<file path="config.mk">
export PLATFORM = ihp-sg13g2
export DESIGN_NAME = seg_scan_decoder
export DESIGN_NICKNAME = d
export VERILOG_FILES = /design/src/rtl/seg_scan_decoder.sv
export SDC_FILE = /design/constraint.sdc
export NUM_CORES = 1
export LEC_CHECK = 0
export ABC_AREA = 1
export BUFFER_PORTS_ARGS = -buffer_cell sg13g2_buf_2
export CORE_MARGIN = 22
export CORE_UTILIZATION = 30
export DETAILED_ROUTE_END_ITERATION = 16
export PLACE_DENSITY = 0.56
export REMOVE_ABC_BUFFERS = 1
export SYNTH_ARGS = -nofsm -noshare
export SYNTH_HDL_FRONTEND = slang
export SYNTH_SLANG_ARGS = --single-unit
</file>
<file path="constraint.sdc">
create_clock -name clk_100MHz -period 1.4 [get_ports clk_100MHz]
set_input_delay 0.14 -clock clk_100MHz [delete_from_list [all_inputs] [get_ports clk_100MHz]]
set_output_delay 0.14 -clock clk_100MHz [all_outputs]
set_load 0.005 [all_outputs]
</file>
<file path="src/rtl/seg_scan_decoder.sv">
// Receive side of a multiplexed active-low 7-segment display: filters the scanned
// anode/segment stream, recovers four BCD digits, and flags malformed scans.
module seg_scan_decoder #(
    parameter int unsigned STABLE_CYCLES = 16,
    parameter int unsigned FRAME_TIMEOUT = 1048576
) (
    input  logic        clk_100MHz,
    input  logic        reset,
    input  logic [3:0]  anode_in,
    input  logic [6:0]  seg_in,
    output logic [15:0] value_out,
    output logic        frame_valid,
    output logic        locked,
    output logic        err_sequence,
    output logic        err_timeout,
    output logic        err_pattern
);

    localparam int unsigned TW = $clog2(FRAME_TIMEOUT + 1);
    localparam logic [7:0]    STABLE_MAX = 8'(STABLE_CYCLES);
    localparam logic [7:0]    ACCEPT_AT  = 8'(STABLE_CYCLES - 1);
    localparam logic [TW-1:0] TIMER_LAST = TW'(FRAME_TIMEOUT - 1);

    typedef enum logic {HUNT, COLLECT} state_t;

    state_t            state, state_n;
    logic [10:0]       sample;
    logic [7:0]        stable_cnt;
    logic [TW-1:0]     timer, timer_n;
    logic [1:0]        exp_idx, exp_n, last_idx, last_n;
    logic [3:0][3:0]   digits, digits_n;
    logic [15:0]       value_n;
    logic              locked_n, fv_n, es_n, et_n, ep_n;
    logic [3:0]        anode;
    logic [6:0]        seg;
    logic [1:0]        anode_idx;
    logic              anode_ok, accept, hunt_take;
    logic [3:0]        nib;
    logic              bad_code;

    assign anode = sample[10:7];
    assign seg   = sample[6:0];

    // The new sample is compared against the one it replaces, so the count restarts on the same edge
    always_ff @(posedge clk_100MHz) begin
        if (reset) begin
            sample     <= 11'h7FF;
            stable_cnt <= '0;
        end else begin
            sample <= {anode_in, seg_in};
            if ({anode_in, seg_in} != sample)
                stable_cnt <= '0;
            else if (stable_cnt != STABLE_MAX)
                stable_cnt <= stable_cnt + 8'd1;
        end
    end

    always_comb begin
        anode_ok  = 1'b1;
        anode_idx = 2'd0;
        case (anode)
            4'b0111: anode_idx = 2'd3;
            4'b1011: anode_idx = 2'd2;
            4'b1101: anode_idx = 2'd1;
            4'b1110: anode_idx = 2'd0;
            default: anode_ok  = 1'b0;
        endcase
    end

    assign accept = anode_ok && (stable_cnt == ACCEPT_AT);

    always_comb begin
        bad_code = 1'b0;
        nib      = 4'hE;
        case (seg)
            7'b0000001: nib = 4'h0;
            7'b1001111: nib = 4'h1;
            7'b0010010: nib = 4'h2;
            7'b0000110: nib = 4'h3;
            7'b1001100: nib = 4'h4;
            7'b0100100: nib = 4'h5;
            7'b0100000: nib = 4'h6;
            7'b0001111: nib = 4'h7;
            7'b0000000: nib = 4'h8;
            7'b0000100: nib = 4'h9;
            7'b1111111: nib = 4'hF;
            default:    bad_code = 1'b1;
        endcase
    end

    always_comb begin
        state_n   = state;
        timer_n   = timer;
        exp_n     = exp_idx;
        last_n    = last_idx;
        digits_n  = digits;
        value_n   = value_out;
        locked_n  = locked;
        fv_n      = 1'b0;
        es_n      = 1'b0;
        et_n      = 1'b0;
        ep_n      = 1'b0;
        hunt_take = 1'b0;
        if (accept) begin
            ep_n    = bad_code;
            timer_n = '0;
            if (state == HUNT) begin
                hunt_take = (anode_idx == 2'd3);
            end else if (anode_idx == last_idx) begin
                digits_n[anode_idx] = nib;
            end else if (anode_idx == exp_idx) begin
                digits_n[anode_idx] = nib;
                last_n              = anode_idx;
                if (anode_idx == 2'd0) begin
                    value_n  = digits_n;
                    fv_n     = 1'b1;
                    locked_n = 1'b1;
                    exp_n    = 2'd3;
                end else begin
                    exp_n = exp_idx - 2'd1;
                end
            end else begin
                es_n      = 1'b1;
                locked_n  = 1'b0;
                state_n   = HUNT;
                hunt_take = (anode_idx == 2'd3);
            end
            // A digit-3 accept restarts the frame, including right after a sequence error
            if (hunt_take) begin
                digits_n[3] = nib;
                exp_n       = 2'd2;
                last_n      = 2'd3;
                state_n     = COLLECT;
            end
        end else if (state == COLLECT) begin
            if (timer == TIMER_LAST) begin
                et_n     = 1'b1;
                locked_n = 1'b0;
                state_n  = HUNT;
                timer_n  = '0;
            end else begin
                timer_n = timer + 1'b1;
            end
        end
    end

    always_ff @(posedge clk_100MHz) begin
        if (reset) begin
            state        <= HUNT;
            timer        <= '0;
            exp_idx      <= 2'd3;
            last_idx     <= 2'd3;
            digits       <= '1;
            value_out    <= 16'hFFFF;
            locked       <= 1'b0;
            frame_valid  <= 1'b0;
            err_sequence <= 1'b0;
            err_timeout  <= 1'b0;
            err_pattern  <= 1'b0;
        end else begin
            state        <= state_n;
            timer        <= timer_n;
            exp_idx      <= exp_n;
            last_idx     <= last_n;
            digits       <= digits_n;
            value_out    <= value_n;
            locked       <= locked_n;
            frame_valid  <= fv_n;
            err_sequence <= es_n;
            err_timeout  <= et_n;
            err_pattern  <= ep_n;
        end
    end

endmodule

</file>
==> Implementation_results.wiki, run 1 <==
{| class="wikitable"
! Metric !! Value
|-
| Required time of the critical path || 1.58 ns
|-
| Half-perimeter wire length of the detailed placement result || 10,720 um
|-
| Deepest clock path buffer count || 2
|-
| Total Routing Usage GR || 4.637%
|-
| Reg2reg end || value_out[3]
|-
| Most common cell after layout, fill and taps aside || sg13g2_tiehi
|-
| Average routed wire per standard cell || 19.40 um
|-
| Multi-input logic area || 0.003453 mm2
|-
| Mean instance size in the synthesized netlist || 14.58 um2
|-
| Area added between synthesis and finish || 35.52%
|-
| Detail Route Metal3 WL || 5874 um
|-
| Flop2flop setup slack || -0.04 ns
|-
| DR pass1 iterations || 4
|-
| Number of diodes || 0
|-
| Worst path setup slack after routing || -0.03709 ns
|-
| Slew of the pin with the lowest slew margin || 0.2410 ns
|-
| Startpoint type of the worst setup path || flop
|-
| Total number of vias || 3,680
|-
| Number of remaining DRC errors || 0
|-
| Total global routing overflow || 0
|-
| Number of core rows || 41
|-
| Count of unique library cells instantiated by Yosys || 32
|-
| Lkg Pwr || 949.9 nW
|-
| Sum of negative setup slack || -0.2814 ns
|-
| Post-layout util || 41.77%
|-
| H-tree level count || 4
|-
| Hold Path Origin || seg_in[3]
|-
| Most used flip-flop cell after synthesis || sg13g2_dfrbpq_1
|-
| Count of nets left with antenna violations after detail routing || 0
|-
| Pins over their fanout limit || 1
|-
| Die height || 202.8 um
|-
| Hold Path Stages || 2
|-
| Total of warnings raised by yosys || 1
|-
| Post-route minimum period || 1.437 ns
|-
| Die width || 202.8 um
|-
| Max Fclk || 0.6958 GHz
|-
| Number of antenna violations at the first check in global routing || 0
|-
| Placer Congestion || 0.5024
|-
| Max capacitance violation total || 0
|-
| Detailed Route WL || 14,110 um
|-
| Max FO, Critical Path || 7
|-
| Count of endpoints failing hold in the final timing report || 0
|-
| FF/Latch Area || 0.003839 mm2
|-
| Die footprint || 0.04113 mm2
|-
| Crit path arrival time || 1.61 ns
|-
| Number of pins exceeding their max-slew limit in the final report || 0
|-
| Final-layout fill cell count || 1,550
|-
| Clock edge transition at the registers on the reported setup and hold paths || 0.03 ns
|-
| Total routed wire length on the Metal2 layer || 7957 um
|-
| Area inside the core boundary || 0.02455 mm2
|-
| Clock latency of the later-clocked register in the worst-skew pair || 0.30 ns
|-
| Power Density || 544.9 mW/mm2
|-
| Peak supply drop || 6.756 mV
|-
| Largest net degree at the start of global routing || 17
|-
| Highest-count cells in the layout ignoring fill and taps || 78 x sg13g2_tiehi, 69 x sg13g2_buf_1, 68 x sg13g2_dfrbpq_1
|-
| Setup skew after layout || 0.01097 ns
|-
| Clock tree root buffer cell || sg13g2_buf_8
|-
| Sequential share of the synthesized area || 50.50%
|-
| Routed wire length on Metal4 || 275 um
|-
| Slew HR || 90.39%
|-
| Wire length of the first global-routing pass || 21,950 um
|-
| Final Setup Violations || 12
|-
| Placement-stage worst setup slack || -0.06648 ns
|-
| I/O pin count || 34
|-
| Post-synthesis sequential element count || 78
|-
| Port Buffer Count || 33
|-
| Worst-case hold slack || 0.01865 ns
|-
| Initial Utilization || 30.82%
|-
| Clock tree sinks || 78
|-
| Mapped cell area || 0.007566 mm2
|-
| CP Class || reg -> reg
|-
| Crit. End Element || flop
|-
| Total clock buffers created by CTS || 17
|-
| Via density per instance || 5.062
|-
| Final worst-path cycle share || 102.6%
|-
| CTS tree || built
|-
| Worst reg2reg path depth || 14
|-
| Endpoint of the worst hold-timing path || sample[3]
|-
| Failing checks || max-fanout violations, negative setup slack
|-
| Number of tapcells || 0
|-
| Number of global-route vias before repair || 3,749
|-
| Synthesized netlist cell count || 519
|-
| RSZ-0062 raised after global routing || yes
|-
| Min-delay worst type || in -> reg
|-
| Source of the worst register-to-register timing path || sample[9]
|-
| Initial DRC count || 147
|-
| Proportion of layout cells with a drive suffix above 1 || 24.62%
|-
| Result of the run || complete, but fails checks
|-
| Total number of nets in the final design || 740
|}
## Yosys cell counts (6+ instances only)
cell	count	share of area (%)
sg13g2_buf_2	6	0.72
sg13g2_nand2_2	11	1.6
sg13g2_a21oi_1	40	4.8
sg13g2_nor2_1	66	6.3
sg13g2_nor3_1	32	3.8
sg13g2_o21ai_1	34	4.1
sg13g2_nor2b_1	7	0.84
sg13g2_buf_1	8	0.77
sg13g2_dfrbpq_1	78	51
sg13g2_nand3_1	24	2.9
sg13g2_nand4_1	8	1.2
sg13g2_inv_1	58	4.2
sg13g2_nand2_1	83	8.0
sg13g2_xnor2_1	10	1.9
sg13g2_nand2b_1	15	1.8
## logic make-up (layout without fill, tap and decap cells)
logic type	Yosys count	after routing	synth area share [%]
DFF	78	78	50.50
xor gates and xnor gates	15	15	2.878
AOI/OAI and AO/OA	76	76	9.208
buffers and inverters	83	214	7.698
and+or+nand+nor	266	266	29.62
other	1	78	0.09592
## critical path, stage by stage, from the launching register on
cell and delay [ns]:
sg13g2_dfrbpq_2 0.19, sg13g2_inv_2 0.03, sg13g2_nor2_1 0.07, sg13g2_nand2_2 0.11
sg13g2_buf_1 0.09, sg13g2_nand3_1 0.05, sg13g2_nand2_1 0.08, sg13g2_nand2_2 0.06
sg13g2_nand2_2 0.08, sg13g2_nor3_2 0.13, sg13g2_inv_2 0.05, sg13g2_nor2_2 0.11
sg13g2_buf_8 0.12, sg13g2_buf_8 0.07, sg13g2_o21ai_1 0.06
## routing by layer
metal   up-vias  share of wire [%]  track usage, %
Metal1     2075                  -               -
Metal2     1563                 56           11.48
Metal3       42                 42           7.505
Metal4        0                1.9               0
Metal5        -                  0               0
## state kept, by name (all words and copies together), names as in the netlist
name / count
timer: 21
value_out: 16
digits: 12
sample: 11
stable_cnt: 8
exp_idx: 2
last_idx: 2
err_pattern: 1
err_sequence: 1
err_timeout: 1
frame_valid: 1
locked: 1
state: 1
## how the worst max path moves through the flow
stage	startpoint	endpoint	slack, ns	cells past startpoint
after CTS	sample[8]	value_out[3]	0.001	12
after detailed placement	sample[9]	last_idx[1]	-0.07	12
after global placement	sample[9]	exp_idx[1]	-0.04	12
after floorplan	sample[8]	value_out[5]	-0.20	12
final	sample[9]	value_out[3]	-0.04	14
after global routing	sample[9]	value_out[15]	-0.11	14
## per-stage QoR
| stage | cells | total power [mW] | cell area (um2) |
|---|---|---|---|
| after global placement | 670 | 3.100 | 8675 |
| after floorplan | 578 | 3.029 | 7923 |
| after global routing | 727 | 5.766 | 10250 |
| after CTS | 697 | 5.601 | 9536 |
| after detailed placement | 670 | 3.104 | 8675 |
| final | 727 | 5.587 | 10250 |
## timing repair
item	CTS	global route
setup endpoints to repair	14	45
hold buffers	3	3
endpoints found under the hold margin	3	3
setup buffers	5	28
resized for setup	5	99
gates cloned	0	0
pin swaps	6	22
## final cells by class
class | instances | area share [%]
clock buffers | 17 | 7.308
clock inverters | 2 | 0.1062
inverters | 65 | 3.805
multi-input cells | 357 | 33.68
flip-flops and latches | 78 | 37.44
tie cells | 78 | 5.521
repair buffers | 130 | 12.14
## where the power goes
part,switching [mW],internal [mW]
clock network,0.731,1.71
logic,0.152,0.0963
registers,0.0115,2.88
total,0.894,4.69
(Power assumes the default switching activity.)
==> inputs of run 2 (changes only) <==
--- a/config.mk
+++ b/config.mk
@@ -5,12 +5,11 @@
 export SDC_FILE = /design/constraint.sdc
 export NUM_CORES = 1
 export LEC_CHECK = 0
-export ABC_AREA = 1
 export BUFFER_PORTS_ARGS = -buffer_cell sg13g2_buf_2
 export CORE_MARGIN = 22
 export CORE_UTILIZATION = 30
 export DETAILED_ROUTE_END_ITERATION = 16
-export PLACE_DENSITY = 0.56
+export PLACE_DENSITY = 0.54
 export REMOVE_ABC_BUFFERS = 1
 export SYNTH_ARGS = -nofsm -noshare
 export SYNTH_HDL_FRONTEND = slang
==> constraint.sdc (replaced) <==
create_clock -name clk_100MHz -period 1.46 [get_ports clk_100MHz]
set_input_delay 0.146 -clock clk_100MHz [delete_from_list [all_inputs] [get_ports clk_100MHz]]
set_output_delay 0.146 -clock clk_100MHz [all_outputs]
set_load 0.005 [all_outputs]
==> run 2 against run 1 <==
Against the previous run: critical path depth down 4; total power shrank 5.2%; sequential share of layout area increased by 3.0 points; flip-flop and latch count is the same; count of clock-buffer cells in the layout is the same; fmax fell by 1.0%; the flow finishes with violations (max-fanout violations); clock power fell by 5%; non-clock buffer count fell by 26; clock skew fell by 0.0067 ns.
==> Implementation_results.wiki, run 2 <==
{| class="wikitable"
! Metric !! Value
|-
| Flop2flop setup slack || 0.008 ns (was -0.04 ns)
|-
| Mean instance size in the synthesized netlist || 17.36 um2 (was 14.58 um2)
|-
| Via density per instance || 5.394 (was 5.062)
|-
| Area added between synthesis and finish || 25.99% (was 35.52%)
|-
| Total clock buffers created by CTS || 17 (unchanged)
|-
| Endpoint of the worst hold-timing path || sample[1] (was sample[3])
|-
| Number of flip-flops in the largest register || 21 (unchanged)
|-
| Count of placed standard cells including taps || 572 (was 670)
|-
| Half-perimeter wire length of the detailed placement result || 9584 um (was 10,720 um)
|-
| Initial Utilization || 30.72% (was 30.82%)
|-
| Highest-count cells in the layout ignoring fill and taps || 78 x sg13g2_tiehi, 74 x sg13g2_dfrbpq_1, 62 x sg13g2_buf_1 (was 78 x sg13g2_tiehi, 69 x sg13g2_buf_1, 68 x sg13g2_dfrbpq_1)
|-
| Total of warnings raised by yosys || 1 (unchanged)
|-
| Max FO, Critical Path || 8 (was 7)
|-
| Worst reg2reg path depth || 10 (was 14)
|-
| Clock tree root buffer cell || sg13g2_buf_8 (unchanged)
|-
| Setup skew after layout || 0.004319 ns (was 0.01097 ns)
|-
| Required time of the critical path || 1.64 ns (was 1.58 ns)
|-
| Final Setup Violations || 0 (was 12)
|-
| Routed wire length on Metal4 || 339 um (was 275 um)
|-
| Failing checks || max-fanout violations (was max-fanout violations, negative setup slack)
|-
| Max Fclk || 0.6886 GHz (was 0.6958 GHz)
|-
| Slew HR || 90.53% (was 90.39%)
|-
| Placed cell areas || 0.008508 mm2 (was 0.008675 mm2)
|-
| Count of unique library cells instantiated by Yosys || 30 (was 32)
|-
| Total number of nets in the final design || 615 (was 740)
|-
| H-tree level count || 4 (unchanged)
|-
| Detailed Route WL || 12,340 um (was 14,110 um)
|-
| Deepest clock path buffer count || 2 (unchanged)
|-
| Sequence of cells on the critical path || nand2b_2, mux2_1, o21ai_1, buf_1, nor4_2, nand3_1, buf_4, buf_8, mux2_1, or2_1 (was inv_2, nor2_1, nand2_2, buf_1, nand3_1, nand2_1, nand2_2, nand2_2, nor3_2, inv_2, nor2_2, buf_8, buf_8, o21ai_1)
|-
| Placement-stage worst setup slack || -0.02190 ns (was -0.06648 ns)
|-
| Number of pins exceeding their max-slew limit in the final report || 0 (unchanged)
|-
| Placer Congestion || 0.5007 (was 0.5024)
|-
| Peak supply drop || 9.891 mV (was 6.756 mV)
|-
| Power Density || 559.3 mW/mm2 (was 544.9 mW/mm2)
|-
| Sequential share of the synthesized area || 50.82% (was 50.50%)
|-
| Total Routing Usage GR || 4.236% (was 4.637%)
|-
| Slowest cell delay on critical path || 0.24 ns (was 0.19 ns)
|-
| Share of the synthesized area in the top cell type || 50.82% (was 50.50%)
|-
| Leading cell type by number of instances after synthesis || sg13g2_dfrbpq_1 (was sg13g2_nand2_1)
|-
| Average routed wire per standard cell || 20.49 um (was 19.40 um)
|-
| Mapped cell area || 0.007519 mm2 (was 0.007566 mm2)
|-
| Detail Route Metal3 WL || 5519 um (was 5874 um)
|-
| Total routed wire length on the Metal2 layer || 6465 um (was 7957 um)
|-
| Crit path from || sample[10] (was sample[9])
|-
| Initial DRC count || 164 (was 147)
|-
| Count of endpoints failing hold in the final timing report || 0 (unchanged)
|-
| Post-CTS Hold Buffers || 0 (was 3)
|-
| Count of nets left with antenna violations after detail routing || 0 (unchanged)
|-
| I/O pin count || 34 (unchanged)
|-
| Critical-path cell with the highest stage delay || sg13g2_dfrbpq_2 (unchanged)
|-
| Result of the run || complete, but fails checks (unchanged)
|-
| Area inside the core boundary || 0.02447 mm2 (was 0.02455 mm2)
|-
| CP Class || reg -> reg (unchanged)
|-
| DR pass1 iterations || 4 (unchanged)
|-
| RSZ-0062 raised after global routing || yes (unchanged)
|-
| Largest net degree at the start of global routing || 17 (unchanged)
|-
| Total global routing overflow || 0 (unchanged)
|-
| Reg2reg end || value_out[2] (was value_out[3])
|-
| Critical Path Most Common Cell || sg13g2_mux2_1 (was sg13g2_nand2_2)
|-
| Worst-case hold slack || 0.03433 ns (was 0.01865 ns)
|-
| CP Buf/Inv Count || 3 (was 5)
|-
| Largest registers || timer x21, value_out x16, digits x12 (unchanged)
|-
| Total Power Consumption || 5.298 mW (was 5.587 mW)
|-
| Crit path arrival time || 1.63 ns (was 1.61 ns)
|-
| Max capacitance violation total || 0 (unchanged)
|-
| Non-Filler Instances || 602 (was 727)
|-
| Die height || 202.3 um (was 202.8 um)
|-
| Lkg Pwr || 984.7 nW (was 949.9 nW)
|-
| Pins over their fanout limit || 1 (unchanged)
|-
| Die width || 202.3 um (was 202.8 um)
|-
| Proportion of layout cells with a drive suffix above 1 || 13.12% (was 24.62%)
|-
| Hold Path Origin || seg_in[1] (was seg_in[3])
|-
| Post-route minimum period || 1.452 ns (was 1.437 ns)
|-
| Wire length of the first global-routing pass || 20,070 um (was 21,950 um)
|-
| Area of all placed cells without fillers || 0.009473 mm2 (was 0.01025 mm2)
|-
| Hold Path Stages || 2 (unchanged)
|-
| Reg with most FFs || timer (unchanged)
|-
| Crit. End Element || flop (unchanged)
|-
| Category of cells accounting for the largest share of critical-path delay || simple AND/OR/NAND/NOR gates (unchanged)
|-
| Number of diodes || 0 (unchanged)
|-
| Most area-consuming cells after synthesis || sg13g2_dfrbpq_1 51%, sg13g2_mux2_1 7.2%, sg13g2_nor2_1 5.4%, sg13g2_xor2_1 5.2%, sg13g2_or2_1 4.6% (was sg13g2_dfrbpq_1 51%, sg13g2_nand2_1 8.0%, sg13g2_nor2_1 6.3%, sg13g2_a21oi_1 4.8%, sg13g2_inv_1 4.2%)
|-
| Startpoint type of the worst setup path || flop (unchanged)
|-
| Clock latency of the later-clocked register in the worst-skew pair || 0.29 ns (was 0.30 ns)
|-
| Number of global-route vias before repair || 3,313 (was 3,749)
|-
| Final worst-path cycle share || 99.46% (was 102.6%)
|-
| Number of tapcells || 0 (unchanged)
|-
| Synthesized netlist cell count || 433 (was 519)
|-
| Most frequent cells after synthesis || 78 x sg13g2_dfrbpq_1, 56 x sg13g2_nor2_1, 38 x sg13g2_or2_1, 30 x sg13g2_mux2_1, 27 x sg13g2_xor2_1 (was 83 x sg13g2_nand2_1, 78 x sg13g2_dfrbpq_1, 66 x sg13g2_nor2_1, 58 x sg13g2_inv_1, 40 x sg13g2_a21oi_1)
|-
| Worst path setup slack after routing || 0.007811 ns (was -0.03709 ns)
|-
| Port Buffer Count || 33 (unchanged)
|-
| Min-delay worst type || in -> reg (unchanged)
|-
| Number of remaining DRC errors || 0 (unchanged)
|-
| Most common cell after layout, fill and taps aside || sg13g2_tiehi (unchanged)
|-
| Post-synthesis sequential element count || 78 (unchanged)
|-
| CTS tree || built (unchanged)
|-
| Slew of the pin with the lowest slew margin || 0.2374 ns (was 0.2410 ns)
|-
| Clock tree sinks || 78 (unchanged)
|-
| Number of antenna violations at the first check in global routing || 0 (unchanged)
|-
| Number of core rows || 41 (unchanged)
|-
| Total number of vias || 3,247 (was 3,680)
|-
| Die footprint || 0.04093 mm2 (was 0.04113 mm2)
|-
| Most used flip-flop cell after synthesis || sg13g2_dfrbpq_1 (unchanged)
|-
| Clock edge transition at the registers on the reported setup and hold paths || 0.03 ns (about the same)
|-
| Cell type contributing the most total cell area after synthesis || sg13g2_dfrbpq_1 (unchanged)
|-
| Source of the worst register-to-register timing path || sample[10] (was sample[9])
|}
[run 2: changes by cell type after synthesis, moves of 21 or more]
| cell | before | now |
|---|---|---|
| sg13g2_mux2_1 | 0 | 30 |
| sg13g2_nor3_1 | 32 | 11 |
| sg13g2_or2_1 | 0 | 38 |
| sg13g2_nand2_1 | 83 | 23 |
| sg13g2_xor2_1 | 5 | 27 |
| sg13g2_a21oi_1 | 40 | 16 |
| sg13g2_inv_1 | 58 | 13 |
[run 2: stage by stage]
stage / utilization [%] / setup TNS (ns)
2_1_floorplan: - / -5.693
3_3_place_gp: 34.76 / 0
3_5_place_dp: 34.76 / -0.2314
4_1_cts: 38.11 / 0
5_1_grt: 38.71 / -0.9782
6_report: 38.71 / 0
[run 2: cell type report]
| cell class | count | area (um2) |
|---|---|---|
| Clock inverter | 2 | 10.89 |
| Sequential cell | 78 | 3828 |
| Fill cell | 1543 | 15000 |
| Timing Repair Buffer | 104 | 881.8 |
| Clock buffer | 17 | 749.3 |
| Tie cell | 78 | 566.1 |
| Multi-Input combinational cell | 310 | 3366 |
| Inverter | 13 | 70.76 |
[run 2: how the worst max path moves through the flow]
| stage | slack [ns] | cells past startpoint | to |
|---|---|---|---|
| global route | -0.08 | 9 | value_out[4] |
| finish | 0.008 | 10 | value_out[2] |
| floorplan | -0.39 | 7 | value_out[0] |
| CTS | 0.0001 | 9 | value_out[2] |
| detailed placement | -0.02 | 9 | value_out[2] |
| global placement | 0.0003 | 8 | digits[11] |
[run 2: what timing repair did]
| item | CTS | global route |
|---|---|---|
| pin swaps | 6 | 14 |
| setup endpoints to repair | 18 | 34 |
| endpoints found under the hold margin | 0 | 0 |
| resized for setup | 7 | 17 |
| setup buffers | 5 | 7 |
[run 2: worst reg2reg max path, stage delays in order (launching register included)]
cell and delay, ns:
sg13g2_dfrbpq_2 0.24, sg13g2_nand2b_2 0.13, sg13g2_mux2_1 0.10, sg13g2_o21ai_1 0.09
sg13g2_buf_1 0.10, sg13g2_nor4_2 0.16, sg13g2_nand3_1 0.10, sg13g2_buf_4 0.12
sg13g2_buf_8 0.09, sg13g2_mux2_1 0.12, sg13g2_or2_1 0.10
[run 2: power by group]
part           internal (mW)  switching, mW
sequential              2.76         0.0162
clock                   1.64          0.688
combinational         0.0748          0.117
[run 2: cell families (layout without fill, tap and decap cells)]
| logic type | after synthesis | after routing | share of synthesized area [%] |
|---|---|---|---|
| mux | 30 | 30 | 7.239 |
| compound gates | 45 | 45 | 5.984 |
| simple gates | 195 | 195 | 22.83 |
| buf+inv | 44 | 136 | 5.309 |
| flops | 78 | 78 | 50.82 |
| xor+xnor | 40 | 40 | 7.722 |
| other cells | 1 | 78 | 0.09653 |
[run 2: per-layer routing]
layer | part of all wire, % | vias up | track usage [%]
Metal2 | 52 | 1393 | 10.45
Metal1 | - | 1783 | -
Metal3 | 45 | 69 | 6.858
Metal5 | 0.097 | - | 0
Metal4 | 2.7 | 2 | 0.03215
==> inputs of run 3 (changes only) <==
--- a/config.mk
+++ b/config.mk
@@ -9,7 +9,7 @@
 export CORE_MARGIN = 22
 export CORE_UTILIZATION = 30
 export DETAILED_ROUTE_END_ITERATION = 16
-export PLACE_DENSITY = 0.54
+export RECOVER_POWER = 100
 export REMOVE_ABC_BUFFERS = 1
 export SYNTH_ARGS = -nofsm -noshare
 export SYNTH_HDL_FRONTEND = slang
==> run 3 against run 2 <==
Against the previous run: the flow still finishes with violations (max-fanout violations); fmax up 0.67%; routed wire length up 0.42%; via count grew 0.22%; first-iteration DRC count shrank 19%; combinational power fell by 2%; hold slack gained 0.0066 ns; critical path type unchanged; critical endpoint is now timer[15].
==> Implementation_results.wiki, run 3 (synthesis results as in run 2) <==
{| class="wikitable"
! Metric !! Value
|-
| Required time of the critical path || 1.63 ns (was 1.64 ns)
|-
| Lkg Pwr || 991.2 nW (was 984.7 nW)
|-
| Hold Path Origin || seg_in[6] (was seg_in[1])
|-
| Reg2reg end || timer[15] (was value_out[2])
|-
| Port Buffer Count || 33 (unchanged)
|-
| Proportion of layout cells with a drive suffix above 1 || 8.878% (was 13.12%)
|-
| CP Class || reg -> reg (unchanged)
|-
| Via density per instance || 5.451 (was 5.394)
|-
| Max capacitance violation total || 0 (unchanged)
|-
| Number of antenna violations at the first check in global routing || 0 (unchanged)
|-
| Placed cell areas || 0.008500 mm2 (was 0.008508 mm2)
|-
| H-tree level count || 4 (unchanged)
|-
| Crit. End Element || flop (unchanged)
|-
| DR pass1 iterations || 4 (unchanged)
|-
| Die height || 202.3 um (unchanged)
|-
| Slew of the pin with the lowest slew margin || 0.2800 ns (was 0.2374 ns)
|-
| Deepest clock path buffer count || 2 (unchanged)
|-
| Clock latency of the later-clocked register in the worst-skew pair || 0.30 ns (was 0.29 ns)
|-
| Min-delay worst type || in -> reg (unchanged)
|-
| Worst reg2reg path depth || 8 (was 10)
|-
| Number of diodes || 0 (unchanged)
|-
| Power Density || 565.6 mW/mm2 (was 559.3 mW/mm2)
|-
| Number of tapcells || 0 (unchanged)
|-
| Area inside the core boundary || 0.02447 mm2 (unchanged)
|-
| Count of nets left with antenna violations after detail routing || 0 (unchanged)
|-
| I/O pin count || 34 (unchanged)
|-
| Worst Setup EP || timer[15] (was value_out[2])
|-
| Sum of negative setup slack || 0 ns (unchanged)
|-
| Source of the worst register-to-register timing path || sample[8] (was sample[10])
|-
| Crit path from || sample[8] (was sample[10])
|-
| Area added between synthesis and finish || 24.52% (was 25.99%)
|-
| Initial Utilization || 30.72% (unchanged)
|-
| Largest registers || timer x21, value_out x16, digits x12 (unchanged)
|-
| Total Routing Usage GR || 4.245% (was 4.236%)
|-
| Max FO, Critical Path || 8 (unchanged)
|-
| Pins over their fanout limit || 1 (unchanged)
|-
| Total global routing overflow || 0 (unchanged)
|-
| Half-perimeter wire length of the detailed placement result || 9759 um (was 9584 um)
|-
| Startpoint type of the worst setup path || flop (unchanged)
|-
| Flop2flop setup slack || 0.02 ns (was 0.008 ns)
|-
| Result of the run || complete, but fails checks (unchanged)
|-
| Setup skew after layout || 0.01333 ns (was 0.004319 ns)
|-
| Total number of nets in the final design || 610 (was 615)
|-
| Wire length of the first global-routing pass || 20,480 um (was 20,070 um)
|-
| Largest net degree at the start of global routing || 17 (unchanged)
|-
| Final Setup Violations || 0 (unchanged)
|-
| Detailed Route WL || 12,390 um (was 12,340 um)
|-
| Die width || 202.3 um (unchanged)
|-
| Failing checks || max-fanout violations (unchanged)
|-
| Number of core rows || 41 (unchanged)
|-
| Count of endpoints failing hold in the final timing report || 0 (unchanged)
|-
| Reg with most FFs || timer (unchanged)
|-
| Average routed wire per standard cell || 20.75 um (was 20.49 um)
|-
| Highest-count cells in the layout ignoring fill and taps || 78 x sg13g2_tiehi, 78 x sg13g2_buf_1, 72 x sg13g2_dfrbpq_1 (was 78 x sg13g2_tiehi, 74 x sg13g2_dfrbpq_1, 62 x sg13g2_buf_1)
|-
| Area of all placed cells without fillers || 0.009362 mm2 (was 0.009473 mm2)
|-
| Initial DRC count || 133 (was 164)
|-
| Slew HR || 88.83% (was 90.53%)
|-
| Post-CTS Hold Buffers || 0 (unchanged)
|-
| RSZ-0062 raised after global routing || yes (unchanged)
|-
| Crit path arrival time || 1.62 ns (was 1.63 ns)
|-
| Final-layout fill cell count || 1,547 (was 1,543)
|-
| Peak supply drop || 14.97 mV (was 9.891 mV)
|-
| Clock tree sinks || 78 (unchanged)
|-
| Number of global-route vias before repair || 3,436 (was 3,313)
|-
| Worst path setup slack after routing || 0.01741 ns (was 0.007811 ns)
|-
| Number of flip-flops in the largest register || 21 (unchanged)
|-
| Total Power Consumption || 5.296 mW (was 5.298 mW)
|-
| Placement-stage worst setup slack || -0.06167 ns (was -0.02190 ns)
|-
| Number of remaining DRC errors || 0 (unchanged)
|-
| Post-route minimum period || 1.443 ns (was 1.452 ns)
|-
| Number of pins exceeding their max-slew limit in the final report || 0 (unchanged)
|-
| Placer Congestion || 0.4955 (was 0.5007)
|-
| Total clock buffers created by CTS || 17 (unchanged)
|-
| Clock edge transition at the registers on the reported setup and hold paths || 0.03 ns (about the same)
|-
| Max Fclk || 0.6932 GHz (was 0.6886 GHz)
|-
| CTS tree || built (unchanged)
|-
| Die footprint || 0.04093 mm2 (unchanged)
|-
| Total number of vias || 3,254 (was 3,247)
|-
| Clock tree root buffer cell || sg13g2_buf_8 (unchanged)
|-
| Final worst-path cycle share || 98.81% (was 99.46%)
|}
-- run 3: cell types whose count changed in the layout (fill, tap and decap cells not counted), sizes merged --
| cell | delta |
|---|---|
| buf | -5 |
-- run 3: layer usage --
layer   up-vias  wire (um)  track usage [%]
Metal4        0        305          0.02144
Metal2     1416       6773            10.50
Metal1     1771          -                -
Metal5        -          0                0
Metal3       67       5308            6.858
-- run 3: final cells by class --
class                      instances  area (um2)  area share (%)
sequential                        78        3832           40.93
timing repair buffer              99       789.3           8.430
inverter                          13       70.76          0.7558
clock buffer                      17       749.3           8.004
multi-input combinational        310        3344           35.72
clock inverter                     2       10.89          0.1163
tie                               78       566.1           6.047
-- run 3: worst max-delay path: stages, from the launching register on --
cell and delay [ns]:
sg13g2_dfrbpq_2 0.22, sg13g2_nand2b_1 0.11, sg13g2_a21oi_1 0.12, sg13g2_o21ai_1 0.17, sg13g2_buf_1 0.12, sg13g2_buf_4 0.11, sg13g2_nand2b_1 0.20, sg13g2_buf_1 0.20
sg13g2_nor2_1 0.09
-- run 3: stage by stage --
step,cells,hold WS (ns),utilization [%]
6_report,597,0.04088,38.25
5_1_grt,597,0.04747,38.25
4_1_cts,594,0.02325,38.09
3_5_place_dp,570,0.2862,34.73
3_3_place_gp,570,0.2632,34.73
2_1_floorplan,479,0.2018,-
-- run 3: where the power goes --
group / switching (mW) / internal (mW)
sequential: 0.0164 / 2.76
clock: 0.688 / 1.64
combinational: 0.117 / 0.0699
total: 0.821 / 4.47
-- run 3: worst min-delay path by stage --
stage / to / slack, ns / cells after the start
5_1_grt: sample[8] / 0.05 / 2
6_report: sample[6] / 0.04 / 2
4_1_cts: sample[1] / 0.02 / 2
2_1_floorplan: locked / 0.20 / 1
3_5_place_dp: timer[20] / 0.29 / 2
3_3_place_gp: timer[20] / 0.26 / 2
-- run 3: repair_timing --
item / 4_1_cts / 5_1_grt
gates resized for setup: 5 / 17
setup buffers: 5 / 3
pin swaps: 5 / 10
endpoints found under the setup margin: 26 / 47
gates cloned: 0 / 0
